===== config.mk =====
export PLATFORM = ihp-sg13g2
export DESIGN_NAME = uart_tx_ctrl
export DESIGN_NICKNAME = d
export VERILOG_FILES = /design/src/rtl/uart_tx_ctrl.sv
export SDC_FILE = /design/constraint.sdc
export NUM_CORES = 1
export LEC_CHECK = 0
export ABC_AREA = 1
export ABC_CLOCK_PERIOD_IN_PS = 1100
export BUFFER_PORTS_ARGS = -buffer_cell sg13g2_buf_2
export CAP_MARGIN = 20
export CORE_ASPECT_RATIO = 0.75
export CORE_UTILIZATION = 40
export DETAILED_ROUTE_END_ITERATION = 16
export HOLD_SLACK_MARGIN = 0.12
export PLACE_DENSITY = 0.69
export SYNTH_ARGS = -nofsm -noshare
export SYNTH_HDL_FRONTEND = slang
export SYNTH_SLANG_ARGS = --single-unit

===== constraint.sdc =====
create_clock -name clk -period 1.1 [get_ports clk]
set_input_delay 0.33 -clock clk [delete_from_list [all_inputs] [get_ports clk]]
set_output_delay 0.33 -clock clk [all_outputs]
set_load 0.02 [all_outputs]

===== src/rtl/uart_tx_ctrl.sv =====
// rtl/uart_tx_ctrl.sv - UART transmit sequencer: byte buffer, baud pacing, shift-register control
//
// Purpose: accepts one byte at a time over a valid/ready handshake into a
// single-entry holding buffer, then frames it as {stop, data, start} for an
// external 10-bit shift register and paces one shift per bit period.
// Consecutive frames run with no idle gap when the buffer refills in time.
//
// Ports:
//   clk, rst    system clock, asynchronous active-high reset
//   tx_valid    byte offered on tx_data
//   tx_data     byte to send, LSB first on the line
//   tx_ready    holding buffer empty
//   tx_busy     frame on the line or byte waiting in the buffer
//   tx_done     one-cycle pulse in the last cycle of each stop bit
//   sr_frame    parallel frame for the shift register
//   sr_load     1 = parallel load, 0 = shift in ones
//   sr_en       shift-register clock enable
//   sr_out      shift-register serial output
//   tx          UART line, forced high outside a frame
module uart_tx_ctrl #(
  parameter int CLKS_PER_BIT = 868
) (
  input  logic       clk,
  input  logic       rst,
  input  logic       tx_valid,
  input  logic [7:0] tx_data,
  output logic       tx_ready,
  output logic       tx_busy,
  output logic       tx_done,
  output logic [9:0] sr_frame,
  output logic       sr_load,
  output logic       sr_en,
  input  logic       sr_out,
  output logic       tx
);

  localparam int BW = (CLKS_PER_BIT > 2) ? $clog2(CLKS_PER_BIT) : 1;
  localparam logic [BW-1:0] BAUD_LAST = BW'(CLKS_PER_BIT - 1);

  typedef enum logic {IDLE, SEND} state_t;

  state_t        state;
  logic [7:0]    hold_data;
  logic          hold_valid;
  logic [BW-1:0] baud_cnt;
  logic [3:0]    bit_cnt;

  logic accept;
  logic bit_end;
  logic frame_end;
  logic pop;

  assign accept    = tx_valid && !hold_valid;
  assign bit_end   = (state == SEND) && (baud_cnt == BAUD_LAST);
  assign frame_end = bit_end && (bit_cnt == 4'd9);
  // A new frame is launched either from idle or straight off the end of the
  // previous stop bit, which is what gives back-to-back frames zero gap.
  assign pop       = hold_valid && ((state == IDLE) || frame_end);

  assign tx_ready = !hold_valid;
  assign tx_busy  = (state == SEND) || hold_valid;
  assign tx_done  = frame_end;
  assign sr_frame = {1'b1, hold_data, 1'b0};
  assign sr_load  = pop;
  assign sr_en    = pop || (bit_end && (bit_cnt != 4'd9));
  assign tx       = (state == SEND) ? sr_out : 1'b1;

  always_ff @(posedge clk or posedge rst) begin
    if (rst) begin
      state      <= IDLE;
      hold_data  <= 8'h00;
      hold_valid <= 1'b0;
      baud_cnt   <= '0;
      bit_cnt    <= 4'd0;
    end else begin
      // accept needs an empty buffer and pop needs a full one, so they never collide
      if (accept) begin
        hold_data  <= tx_data;
        hold_valid <= 1'b1;
      end else if (pop) begin
        hold_valid <= 1'b0;
      end

      case (state)
        IDLE: begin
          if (pop) begin
            state    <= SEND;
            baud_cnt <= '0;
            bit_cnt  <= 4'd0;
          end
        end
        SEND: begin
          if (bit_end) begin
            baud_cnt <= '0;
            if (bit_cnt == 4'd9) begin
              bit_cnt <= 4'd0;
              if (!hold_valid) state <= IDLE;
            end else begin
              bit_cnt <= bit_cnt + 4'd1;
            end
          end else begin
            baud_cnt <= baud_cnt + 1'b1;
          end
        end
        default: state <= IDLE;
      endcase
    end
  end

endmodule


## Yosys cells after proc, flatten, opt, wreduce, memory -nomap -nowiden

Index checks and enable logic that the tools add are counted.

- Flip-flop bits (word level): 24
- Input bits: 12
- Output and inout port bits: 16

- Add/sub/neg operators: 2
- Equal/unequal tests: 5
- Multiplexer cells: 15
- Bitwise operators: 1
- Reduce and logical (&&, ||, !) cells: 11

Operators by type and width:

| kind | number |
|---|---|
| $mux 10 | 2 |
| $pmux 10 s2 | 1 |
| $mux 4 | 3 |
| $add 10x1->10 const B | 1 |
| $eq 10x10->1 const B | 1 |
| $pmux 4 s2 | 1 |
| $mux 1 | 7 |
| $logic_and 1x1->1 | 5 |
| $add 4x1->4 const B | 1 |
| $eq 4x4->1 const B | 1 |
| $ne 4x4->1 const B | 1 |
| $logic_or 1x1->1 | 3 |
| $ne 2x1->1 const B | 1 |
| $ne 2x2->1 const B | 1 |
| $pmux 1 s2 | 1 |
| $reduce_and 2->1 | 1 |
| $reduce_bool 2->1 | 1 |
| $logic_not 1->1 | 1 |
| $not 1->1 | 1 |

## Logic depth before layout (Yosys ltp)

Gate-level depths: netlist of run 1.

- Depth in word-level cells: 7
- Mapped depth: 8
- Mapped depth without buffers: 8

## Worst setup path before layout of run 1

No wires, ideal clock.

- Path type: flip-flop to output port
- Start: register state
- End: output port sr_en
- Arrival: 778 ps
- Required time: 770 ps
- Slack: -8 ps
- Stages on the path, launching flop included: 6
- Cell sequence: dfrbpq_1 buf_2 nand2_1 nor4_1 nand2_1 o21ai_1

- Word-level cells in the longest chain between the ends: 5
- Elaborated cells between the ends (all ways): 7
- Classes of those cells: bitwise (1); reduce/logical (6)

RTL lines:

| what | line | source |
|---|---|---|
| start, declared | 42 | `state_t state;` |
| start signal, assigned | 70 | `state <= IDLE;` |
| start signal, assigned | 87 | `state <= SEND;` |
| start signal, assigned | 97 | `if (!hold_valid) state <= IDLE;` |
| $logic_and 1x1->1 | 54 | `assign bit_end = (state == SEND) && (baud_cnt == BAUD_LAST);` |
| $logic_and 1x1->1 | 55 | `assign frame_end = bit_end && (bit_cnt == 4'd9);` |
| $logic_or 1x1->1 | 58 | `assign pop = hold_valid && ((state == IDLE) \|\| frame_end);` |
| $logic_and 1x1->1 | 58 |  |
| $logic_or 1x1->1 (*) | 65 | `assign sr_en = pop \|\| (bit_end && (bit_cnt != 4'd9));` |
| end, declared | 32 | `output logic sr_en,` |

Every way passes the cells marked *; elsewhere a longest branch is shown, timed or not.

## Worst setup path after layout of run 1

- Start: register baud_cnt[1]
- End: output port sr_load

- Word-level cells in the longest chain between the ends: 5

RTL lines:

| what | line | source |
|---|---|---|
| start, declared | 45 | `logic [BW-1:0] baud_cnt;` |
| start signal, assigned | 102 | `baud_cnt <= baud_cnt + 1'b1;` |
| $eq 10x10->1 | 54 |  |
| $logic_and 1x1->1 | 54 |  |
| $logic_and 1x1->1 | 55 |  |
| $logic_or 1x1->1 | 58 |  |
| $logic_and 1x1->1 | 58 |  |
| end, declared | 31 | `output logic sr_load,` |

Every way passes these cells.

==> flow_summary.ini, run 1 <==
[placed_design]
place_ws_ns = -0.0440
portBuffers = 25
dp.final_hpwl_mm = 3.48
gp_congestion = 0.455
post_dp_cell_area_um2 = 2610

[clock_tree]
cts_root_buffer = buf_4
clkTransAtPathRegs_ns = 0.05
cts_max_path_buffers = 2
cts_tree = built
cts_made_buffers = 5
cts_max_level = 2
cts_hold_buf = 0
clock-sinks = 24
insertion_delay_ns = 0.19

[finish]
nets = 224
syn2layout_area_growth_pct = 35.7
drive_above_1_share_pct = 36.2
seqCellArea_um2 = 1190
multi_input_area_um2 = 907
fill_cells = 280
final_area_um2 = 2950
diodes = 0

[grt]
antenna_found_initial = 0
grt_use_metal2_pct = 15.0
grt_use_total_pct = 5.72
grt_most_used_layer = Metal2
grt_first_pass_wirelength_mm = 7.36
grt_max_degree = 9
use_metal3_pct = 8.47
grt_pass1_vias = 1192
grtUsagemetal4_pct = 0.327
gr-total-overflow = 0

[sta]
tightest_slew_ns = 0.228
finalCriticalPeriod_ns = 1.36
setup_ws_ns = -0.263
hold_viol_final = 0
setup_viol = 4
hold_slack_ns = 0.316
finClkSkew_ns = 0.00161
drv_slew = 0
fin_setup_tns_ns = -0.898
max_freq_ghz = 0.734
drv_fanout = 0
maxSlewHeadroom_pct = 90.9
rsz0062_at_grt = yes
finalCritPeriodShare_pct = 124

[pwr]
seq_power_share_pct = 63.2
combPwrFrac_pct = 21.1
p_leak_nw = 154
swShare_pct = 22.6
cellPowerDensity_nw_per_um2 = 773
p_switching_w = 0.000515
ir_worst_vdd_v = 0.00967
p_clk_share_pct = 15.7
p_int_w = 0.00177

[die]
dieHeight_um = 98.8
start_util_pct = 42.5
die_area_um2 = 11900
core_area_um2 = 5110
num_tap_cells = 0
io_pins = 28
die_width_um = 120
num_rows = 16

[synthesis]
synth_ff_type = dfrbpq_1
synth_comb_area_leader = simple AND/OR/NAND/NOR gates
synth.distinct_cells = 26
yosys_warnings = 1
avgSynthCellArea_um2 = 16.1
synth_top_area_cell = dfrbpq_1
yosys.area_share.simple_pct = 26.8
syn_nets = 147
yosysSeqAreaShare_pct = 54.1
synth_area_um2 = 2170
ys_top_cells_by_area = dfrbpq_1 (54%), nand2_1 (8.3%), mux2_1 (6.7%)
synthCells = 135
synth-xor-area-share_pct = 0.668
synth_compound_area_share_pct = 5.59
netlist.area_leader.share_pct = 54.1
ys_ff_latch = 24
muxShareOfSynthArea_pct = 6.68

[detailed_routing]
drtAntennaViolNets = 0
wl_mm = 4.78
drc_errors = 0
vias_per_cell = 5.78
vias = 1213
drtIter0Drc = 82
first_pass_iters = 4
wl_per_cell_um = 22.8

[run]
cap_viol_max_count = 0

[critical_path]
end_kind = output port
cp.required_ns = 0.77
critPathLaunch = baud_cnt[1]
critical_path_class = flip-flop to output port
worstPathArrival_ns = 1.03
r2r_slack_ns = -0.23
cp_max_fo = 3
worstReg2RegStart = state
critPathLaunchType = flip-flop

[outcome]
status = complete, but fails checks
violations = negative setup slack

[worst_hold_path]
hp-class = flip-flop to flip-flop
hp-start = bit_cnt[2]
## worst paths after layout
kind                       cells past startpoint            to
setup / recovery                               8       sr_load
hold / removal                                 2    bit_cnt[2]
setup reg to reg                              13    bit_cnt[0]
hold reg to reg                                2    bit_cnt[2]
max in group asynchronous                      3  hold_data[1]
min in group asynchronous                      2    hold_valid
## cells in the final DEF, fill, tap and decap left out, drive strengths merged
| master | count |
|---|---|
| xnor2 | 1 |
| a22oi | 2 |
| nor4 | 1 |
| or2 | 1 |
| dfrbpq | 24 |
| o21ai | 9 |
| nor2b | 2 |
| a21oi | 2 |
| tiehi | 1 |
| nor2 | 16 |
| inv | 16 |
| buf | 78 |
| mux2 | 8 |
| nand3 | 10 |
| nand2 | 29 |
| tielo | 1 |
| nand4 | 3 |
| nor3 | 4 |
| nand2b | 2 |
## power by group through the flow
stage | Clock, W | Combinational (W) | Sequential, W
after floorplan | 0 | 0.000221 | 0.00147
after global placement | 0 | 0.000413 | 0.00144
after CTS | 0.000362 | 0.000452 | 0.00144
after detailed placement | 0 | 0.000426 | 0.00144
after global routing | 0.000395 | 0.000529 | 0.00145
final | 0.000358 | 0.000481 | 0.00144
## cell type report
type                            count  area share, %
Sequential cell                    24           40.3
Multi-Input combinational cell     90           30.8
Timing Repair Buffer               73           22.5
Inverter                           16           3.44
Clock buffer                        5           2.46
Tie cell                            2          0.492
## state kept, by name, indices dropped and copies added (netlist names)
signal,flops
baud_cnt,10
state,1
hold_data,8
hold_valid,1
bit_cnt,4
## metal layers
layer | part of all wire (%) | wire length (um)
Metal2 | 53 | 2520
Metal3 | 38 | 1840
Metal4 | 8.3 | 397
Metal5 | 0.65 | 31
## worst max-delay path, cell delays in order (launching register included)
cell	delay [ns]
dfrbpq_2	0.20
nand2_2	0.08
nor2_2	0.06
nand3_1	0.13
nand2_2	0.06
nand3_1	0.10
buf_1	0.10
inv_2	0.04
buf_8	0.07
## per-stage QoR
stage / utilization [%] / instances / total power [W]
after global routing: 57.7 / 210 / 0.00238
after detailed placement: 51.1 / 186 / 0.00187
after CTS: 55.1 / 202 / 0.00225
after floorplan: - / 135 / 0.00169
after global placement: 51.1 / 186 / 0.00185
final: 57.7 / 210 / 0.00228
## cells by family (layout without fill, tap and decap cells)
kind of cell           count (synthesis)  count (layout)
AND/OR/NAND/NOR                       68              68
flip-flops                            24              24
buffers and inverters                 19              94
AO/OA/AOI/OAI                         13              13
multiplexers                           8               8
other                                  2               2
XOR/XNOR                               1               1
## Yosys cell counts (3+ instances only)
library cell,instances
nand3_1,10
dfrbpq_1,24
inv_1,13
o21ai_1,9
nand2_1,25
nand4_1,3
mux2_1,8
nor2_1,14
nand2_2,4
## repair_timing
item / 4_1_cts / 5_1_grt
setup endpoints to repair: 4 / 13
resized for setup: 15 / 19
hold endpoints to repair: 0 / 0
pin swaps: 10 / 13
setup buffers: 11 / 10
cloned: 0 / 0
No activity file was read; power rests on OpenSTA's default activity.
==> run 2, diff against run 1 <==
--- a/config.mk
+++ b/config.mk
@@ -6,14 +6,14 @@
 export NUM_CORES = 1
 export LEC_CHECK = 0
 export ABC_AREA = 1
-export ABC_CLOCK_PERIOD_IN_PS = 1100
+export ABC_CLOCK_PERIOD_IN_PS = 1200
 export BUFFER_PORTS_ARGS = -buffer_cell sg13g2_buf_2
 export CAP_MARGIN = 20
 export CORE_ASPECT_RATIO = 0.75
 export CORE_UTILIZATION = 40
 export DETAILED_ROUTE_END_ITERATION = 16
 export HOLD_SLACK_MARGIN = 0.12
-export PLACE_DENSITY = 0.69
+export PLACE_DENSITY = 0.72
 export SYNTH_ARGS = -nofsm -noshare
 export SYNTH_HDL_FRONTEND = slang
 export SYNTH_SLANG_ARGS = --single-unit
==> constraint.sdc (replaced) <==
create_clock -name clk -period 1.2 [get_ports clk]
set_input_delay 0.36 -clock clk [delete_from_list [all_inputs] [get_ports clk]]
set_output_delay 0.36 -clock clk [all_outputs]
set_load 0.02 [all_outputs]
==> flow_summary.ini, run 2 (synthesized netlist as in run 1, its figures left out) <==
[sta]
finalCritPeriodShare_pct = 117
setup_viol = 3
rsz0062_at_grt = yes
maxSlewHeadroom_pct = 88.4
hold_viol_final = 0
drv_slew = 0
max_freq_ghz = 0.713
finalCriticalPeriod_ns = 1.40
tightest_slew_ns = 0.291
drv_fanout = 0
setup_ws_ns = -0.203
finClkSkew_ns = 0.00216
hold_slack_ns = 0.307

[finish]
drive_above_1_share_pct = 32.0
largest_register_ffs = 10
post-route-util_pct = 54.4
final_common_cell = buf_1
fill_cells = 270
syn2layout_area_growth_pct = 28.0
diodes = 0
final_area_um2 = 2780
top_regs = baud_cnt (10), hold_data (8), bit_cnt (4)
nets = 211
final_cell_mix = buf_1 (31), buf_2 (27), nand2_1 (23)
regMostFlops = baud_cnt

[critical_path]
end_kind = output port
critical_path_class = flip-flop to output port
cp.required_ns = 0.84
worstPathArrival_ns = 1.04
cp_max_fo = 3
critPathLaunchType = flip-flop

[clock_tree]
cts_hold_buf = 0
cts_max_path_buffers = 2
cts_root_buffer = buf_4
clkTransAtPathRegs_ns = 0.05
cts_tree = built
insertion_delay_ns = 0.19
clock-sinks = 24
cts_max_level = 2
cts_made_buffers = 5

[outcome]
violations = negative setup slack
status = complete, but fails checks

[detailed_routing]
wl_metal3_mm = 1.60
wl_metal2_mm = 2.54
vias_per_cell = 5.58
drtAntennaViolNets = 0
drc_errors = 0
wl_metal4_um = 243
first_pass_iters = 4
wl_per_cell_um = 22.2
wl_mm = 4.38
drtIter0Drc = 104
highest_layer = Metal4
vias = 1099

[pwr]
p_switching_w = 0.000451
ir_worst_vdd_v = 0.00620
swShare_pct = 21.9
p_int_w = 0.00161
p_leak_nw = 164
combPwrFrac_pct = 19.6
seq_power_share_pct = 64.7
cellPowerDensity_nw_per_um2 = 739
p_clk_share_pct = 15.7

[placed_design]
post_dp_cell_area_um2 = 2520
portBuffers = 25
gp_congestion = 0.453
place_ws_ns = 0.0458
dp.final_hpwl_mm = 3.26

[die]
start_util_pct = 42.5
dieHeight_um = 98.8
core_area_um2 = 5110
num_rows = 16
die_width_um = 120
io_pins = 28
num_tap_cells = 0
die_area_um2 = 11900

[grt]
gr-total-overflow = 0
antenna_found_initial = 0
grt_pass1_vias = 1081
grt_max_degree = 9
grt_use_total_pct = 5.14
grt_first_pass_wirelength_mm = 6.67

[worst_hold_path]
hp-class = flip-flop to flip-flop

[run]
cap_viol_max_count = 0
## run 2: worst max-delay path, cell delays in order (launching register included)
cell and delay, ns:
dfrbpq_2 0.20, nand2_2 0.08, nor2_2 0.07, nand3_1 0.12, nand2_2 0.05, nand3_1 0.12, buf_1 0.11, inv_2 0.04
buf_8 0.07
## run 2: final timing paths
path | startpoint | endpoint | slack, ns | cells past startpoint
worst min-delay path | bit_cnt[2] | bit_cnt[2] | 0.31 | 2
worst max register to register | baud_cnt[0] | bit_cnt[1] | 0.10 | 9
worst min register to register | bit_cnt[2] | bit_cnt[2] | 0.31 | 2
worst max-delay path | baud_cnt[0] | sr_load | -0.20 | 8
min in group asynchronous | rst | hold_data[2] | 0.41 | 2
max in group asynchronous | rst | baud_cnt[1] | 0.46 | 3
## run 2: power by group through the flow
stage / Sequential (W) / Clock, W / Combinational [W]
floorplan: 0.00135 / 0 / 0.000203
global placement: 0.00133 / 0 / 0.000333
detailed placement: 0.00133 / 0 / 0.000344
CTS: 0.00133 / 0.000330 / 0.000387
global route: 0.00134 / 0.000363 / 0.000449
finish: 0.00133 / 0.000324 / 0.000403
## run 2: layout make-up
| type | count | area [um^2] | share of cell area (%) |
|---|---|---|---|
| clock buffers | 5 | 72.6 | 2.61 |
| inverters | 16 | 98.0 | 3.52 |
| multi-input cells | 90 | 896 | 32.2 |
| flip-flops and latches | 24 | 1190 | 42.9 |
| tie cells | 2 | 14.5 | 0.522 |
| repair buffers | 60 | 508 | 18.3 |
## run 2: per-layer routing
metal | vias up | GRT usage, %
Metal3 | 45 | 6.75
Metal4 | 0 | 0
Metal2 | 471 | 14.9
Metal1 | 583 | -
Metal5 | - | 0
## run 2: stage by stage
step | TNS, ns | std cells | total power [W]
after floorplan | 0 | 135 | 0.00155
after global placement | 0 | 176 | 0.00166
after detailed placement | 0 | 176 | 0.00168
after CTS | -0.355 | 189 | 0.00204
after global routing | -0.651 | 197 | 0.00215
final | -0.461 | 197 | 0.00206
## run 2: repair_timing
item	CTS	global route
hold endpoints to repair	0	0
gates resized for setup	10	11
setup buffers	8	8
endpoints found under the setup margin	4	4
pin swaps	5	8
==> run 3, diff against run 2 <==
--- a/config.mk
+++ b/config.mk
@@ -13,7 +13,7 @@
 export CORE_UTILIZATION = 40
 export DETAILED_ROUTE_END_ITERATION = 16
 export HOLD_SLACK_MARGIN = 0.12
-export PLACE_DENSITY = 0.72
+export PLACE_DENSITY = 0.66
 export SYNTH_ARGS = -nofsm -noshare
 export SYNTH_HDL_FRONTEND = slang
 export SYNTH_SLANG_ARGS = --single-unit
==> flow_summary.ini, run 3 (synthesized netlist as in run 1, its figures left out) <==
[detailed_routing]
wl_metal2_mm = 2.80
drc_errors = 0
wl_metal3_mm = 1.64
drtIter0Drc = 128
highest_layer = Metal4
vias = 1152
wl_per_cell_um = 23.7
wl_metal4_um = 383
wl_mm = 4.82
first_pass_iters = 4
vias_per_cell = 5.67
drtAntennaViolNets = 0

[die]
die_area_um2 = 11900
io_pins = 28
num_tap_cells = 0
start_util_pct = 42.5
num_rows = 16
dieHeight_um = 98.8
core_area_um2 = 5110
die_width_um = 120

[clock_tree]
cts_tree = built
clock-sinks = 24
clkTransAtPathRegs_ns = 0.05
cts_root_buffer = buf_4
cts_hold_buf = 0
cts_made_buffers = 5
insertion_delay_ns = 0.19
cts_max_path_buffers = 2
cts_max_level = 2

[critical_path]
worstPathArrival_ns = 1.04
cp.required_ns = 0.84
r2r_end = bit_cnt[1]
end_kind = output port
critPathLaunchType = flip-flop
r2r_slack_ns = 0.08
reg2regPathDepth = 9
cp_max_fo = 2
worstReg2RegStart = baud_cnt[2]
critical_path_class = flip-flop to output port

[finish]
multi_input_area_um2 = 900
diodes = 0
drive_above_1_share_pct = 31.0
final_cell_mix = buf_1 (37), buf_2 (25), nand2_1 (22)
final_common_cell = buf_1
seqCellArea_um2 = 1190
post-route-util_pct = 55.8
fill_cells = 281
nets = 217
largest_register_ffs = 10
syn2layout_area_growth_pct = 31.1
regMostFlops = baud_cnt
top_regs = baud_cnt (10), hold_data (8), bit_cnt (4)
final_area_um2 = 2850

[sta]
drv_fanout = 0
hold_viol_final = 0
rsz0062_at_grt = yes
max_freq_ghz = 0.714
finalCritPeriodShare_pct = 117
setup_viol = 3
drv_slew = 0
maxSlewHeadroom_pct = 87.2
tightest_slew_ns = 0.321
finClkSkew_ns = 0.00337
finalCriticalPeriod_ns = 1.40
setup_ws_ns = -0.200

[outcome]
status = complete, but fails checks
violations = negative setup slack

[pwr]
cellPowerDensity_nw_per_um2 = 730
ir_worst_vdd_v = 0.00504
p_total_w = 0.00208
p_leak_nw = 157

[placed_design]
gp_congestion = 0.467
place_ws_ns = -0.0167
portBuffers = 25
dp.final_hpwl_mm = 3.42
post_dp_cell_area_um2 = 2520

[grt]
gr-total-overflow = 0
grt_use_total_pct = 5.45
grt_max_degree = 9
antenna_found_initial = 0
grt_pass1_vias = 1110
grt_first_pass_wirelength_mm = 7.03

[worst_hold_path]
hp-class = flip-flop to flip-flop
hold_depth = 2
hold_end = bit_cnt[2]
hp-start = bit_cnt[2]

[run]
cap_viol_max_count = 0
-- run 3: final cells by class --
cell class | instances | share of cell area [%]
clock buffer | 5 | 2.55
inverter | 16 | 3.56
timing repair buffer | 66 | 20.1
multi-input combinational | 90 | 31.6
sequential | 24 | 41.8
tie | 2 | 0.509
-- run 3: how the worst max path moves through the flow --
stage	from	end	depth (start not counted)	slack [ns]
after floorplan	state	sr_en	5	0.06
after global placement	state	tx_busy	4	-0.005
after detailed placement	state	tx_busy	4	-0.02
after CTS	baud_cnt[5]	sr_en	7	-0.13
after global routing	baud_cnt[3]	sr_load	9	-0.29
final	baud_cnt[2]	sr_load	9	-0.20
-- run 3: worst max-delay path: stages (launching register included) --
cell      delay (ns)
dfrbpq_2        0.19
inv_2           0.04
nand2_2         0.06
nor2_2          0.07
nand3_1         0.12
nand2_2         0.05
nand3_1         0.09
buf_1           0.10
inv_2           0.04
buf_8           0.08
-- run 3: through the flow --
stage / hold slack (ns) / instances / TNS (ns)
2_1_floorplan: 0.278 / 135 / 0
3_3_place_gp: 0.294 / 175 / -0.00528
3_5_place_dp: 0.298 / 175 / -0.0167
4_1_cts: 0.313 / 188 / -0.380
5_1_grt: 0.330 / 203 / -0.779
6_report: 0.309 / 203 / -0.451
-- run 3: what timing repair did --
action                                  4_1_cts  5_1_grt
hold endpoints to repair                      0        0
setup buffers                                 8       16
pin swaps                                     6        7
gates resized for setup                      11       11
gates cloned                                  0        0
endpoints found under the setup margin        4        9
-- run 3: power breakdown --
| group | switching (W) | total [W] | internal [W] |
|---|---|---|---|
| combinational | 0.000237 | 0.000425 | 0.000188 |
| clock | 0.000171 | 0.000325 | 0.000154 |
| sequential | 0.0000585 | 0.00133 | 0.00127 |
| total | 0.000467 | 0.00208 | 0.00161 |
-- run 3: metal layers --
metal | vias up | track usage (%)
Metal5 | - | 0
Metal3 | 58 | 7.37
Metal4 | 0 | 0
Metal2 | 504 | 15.5
Metal1 | 590 | -
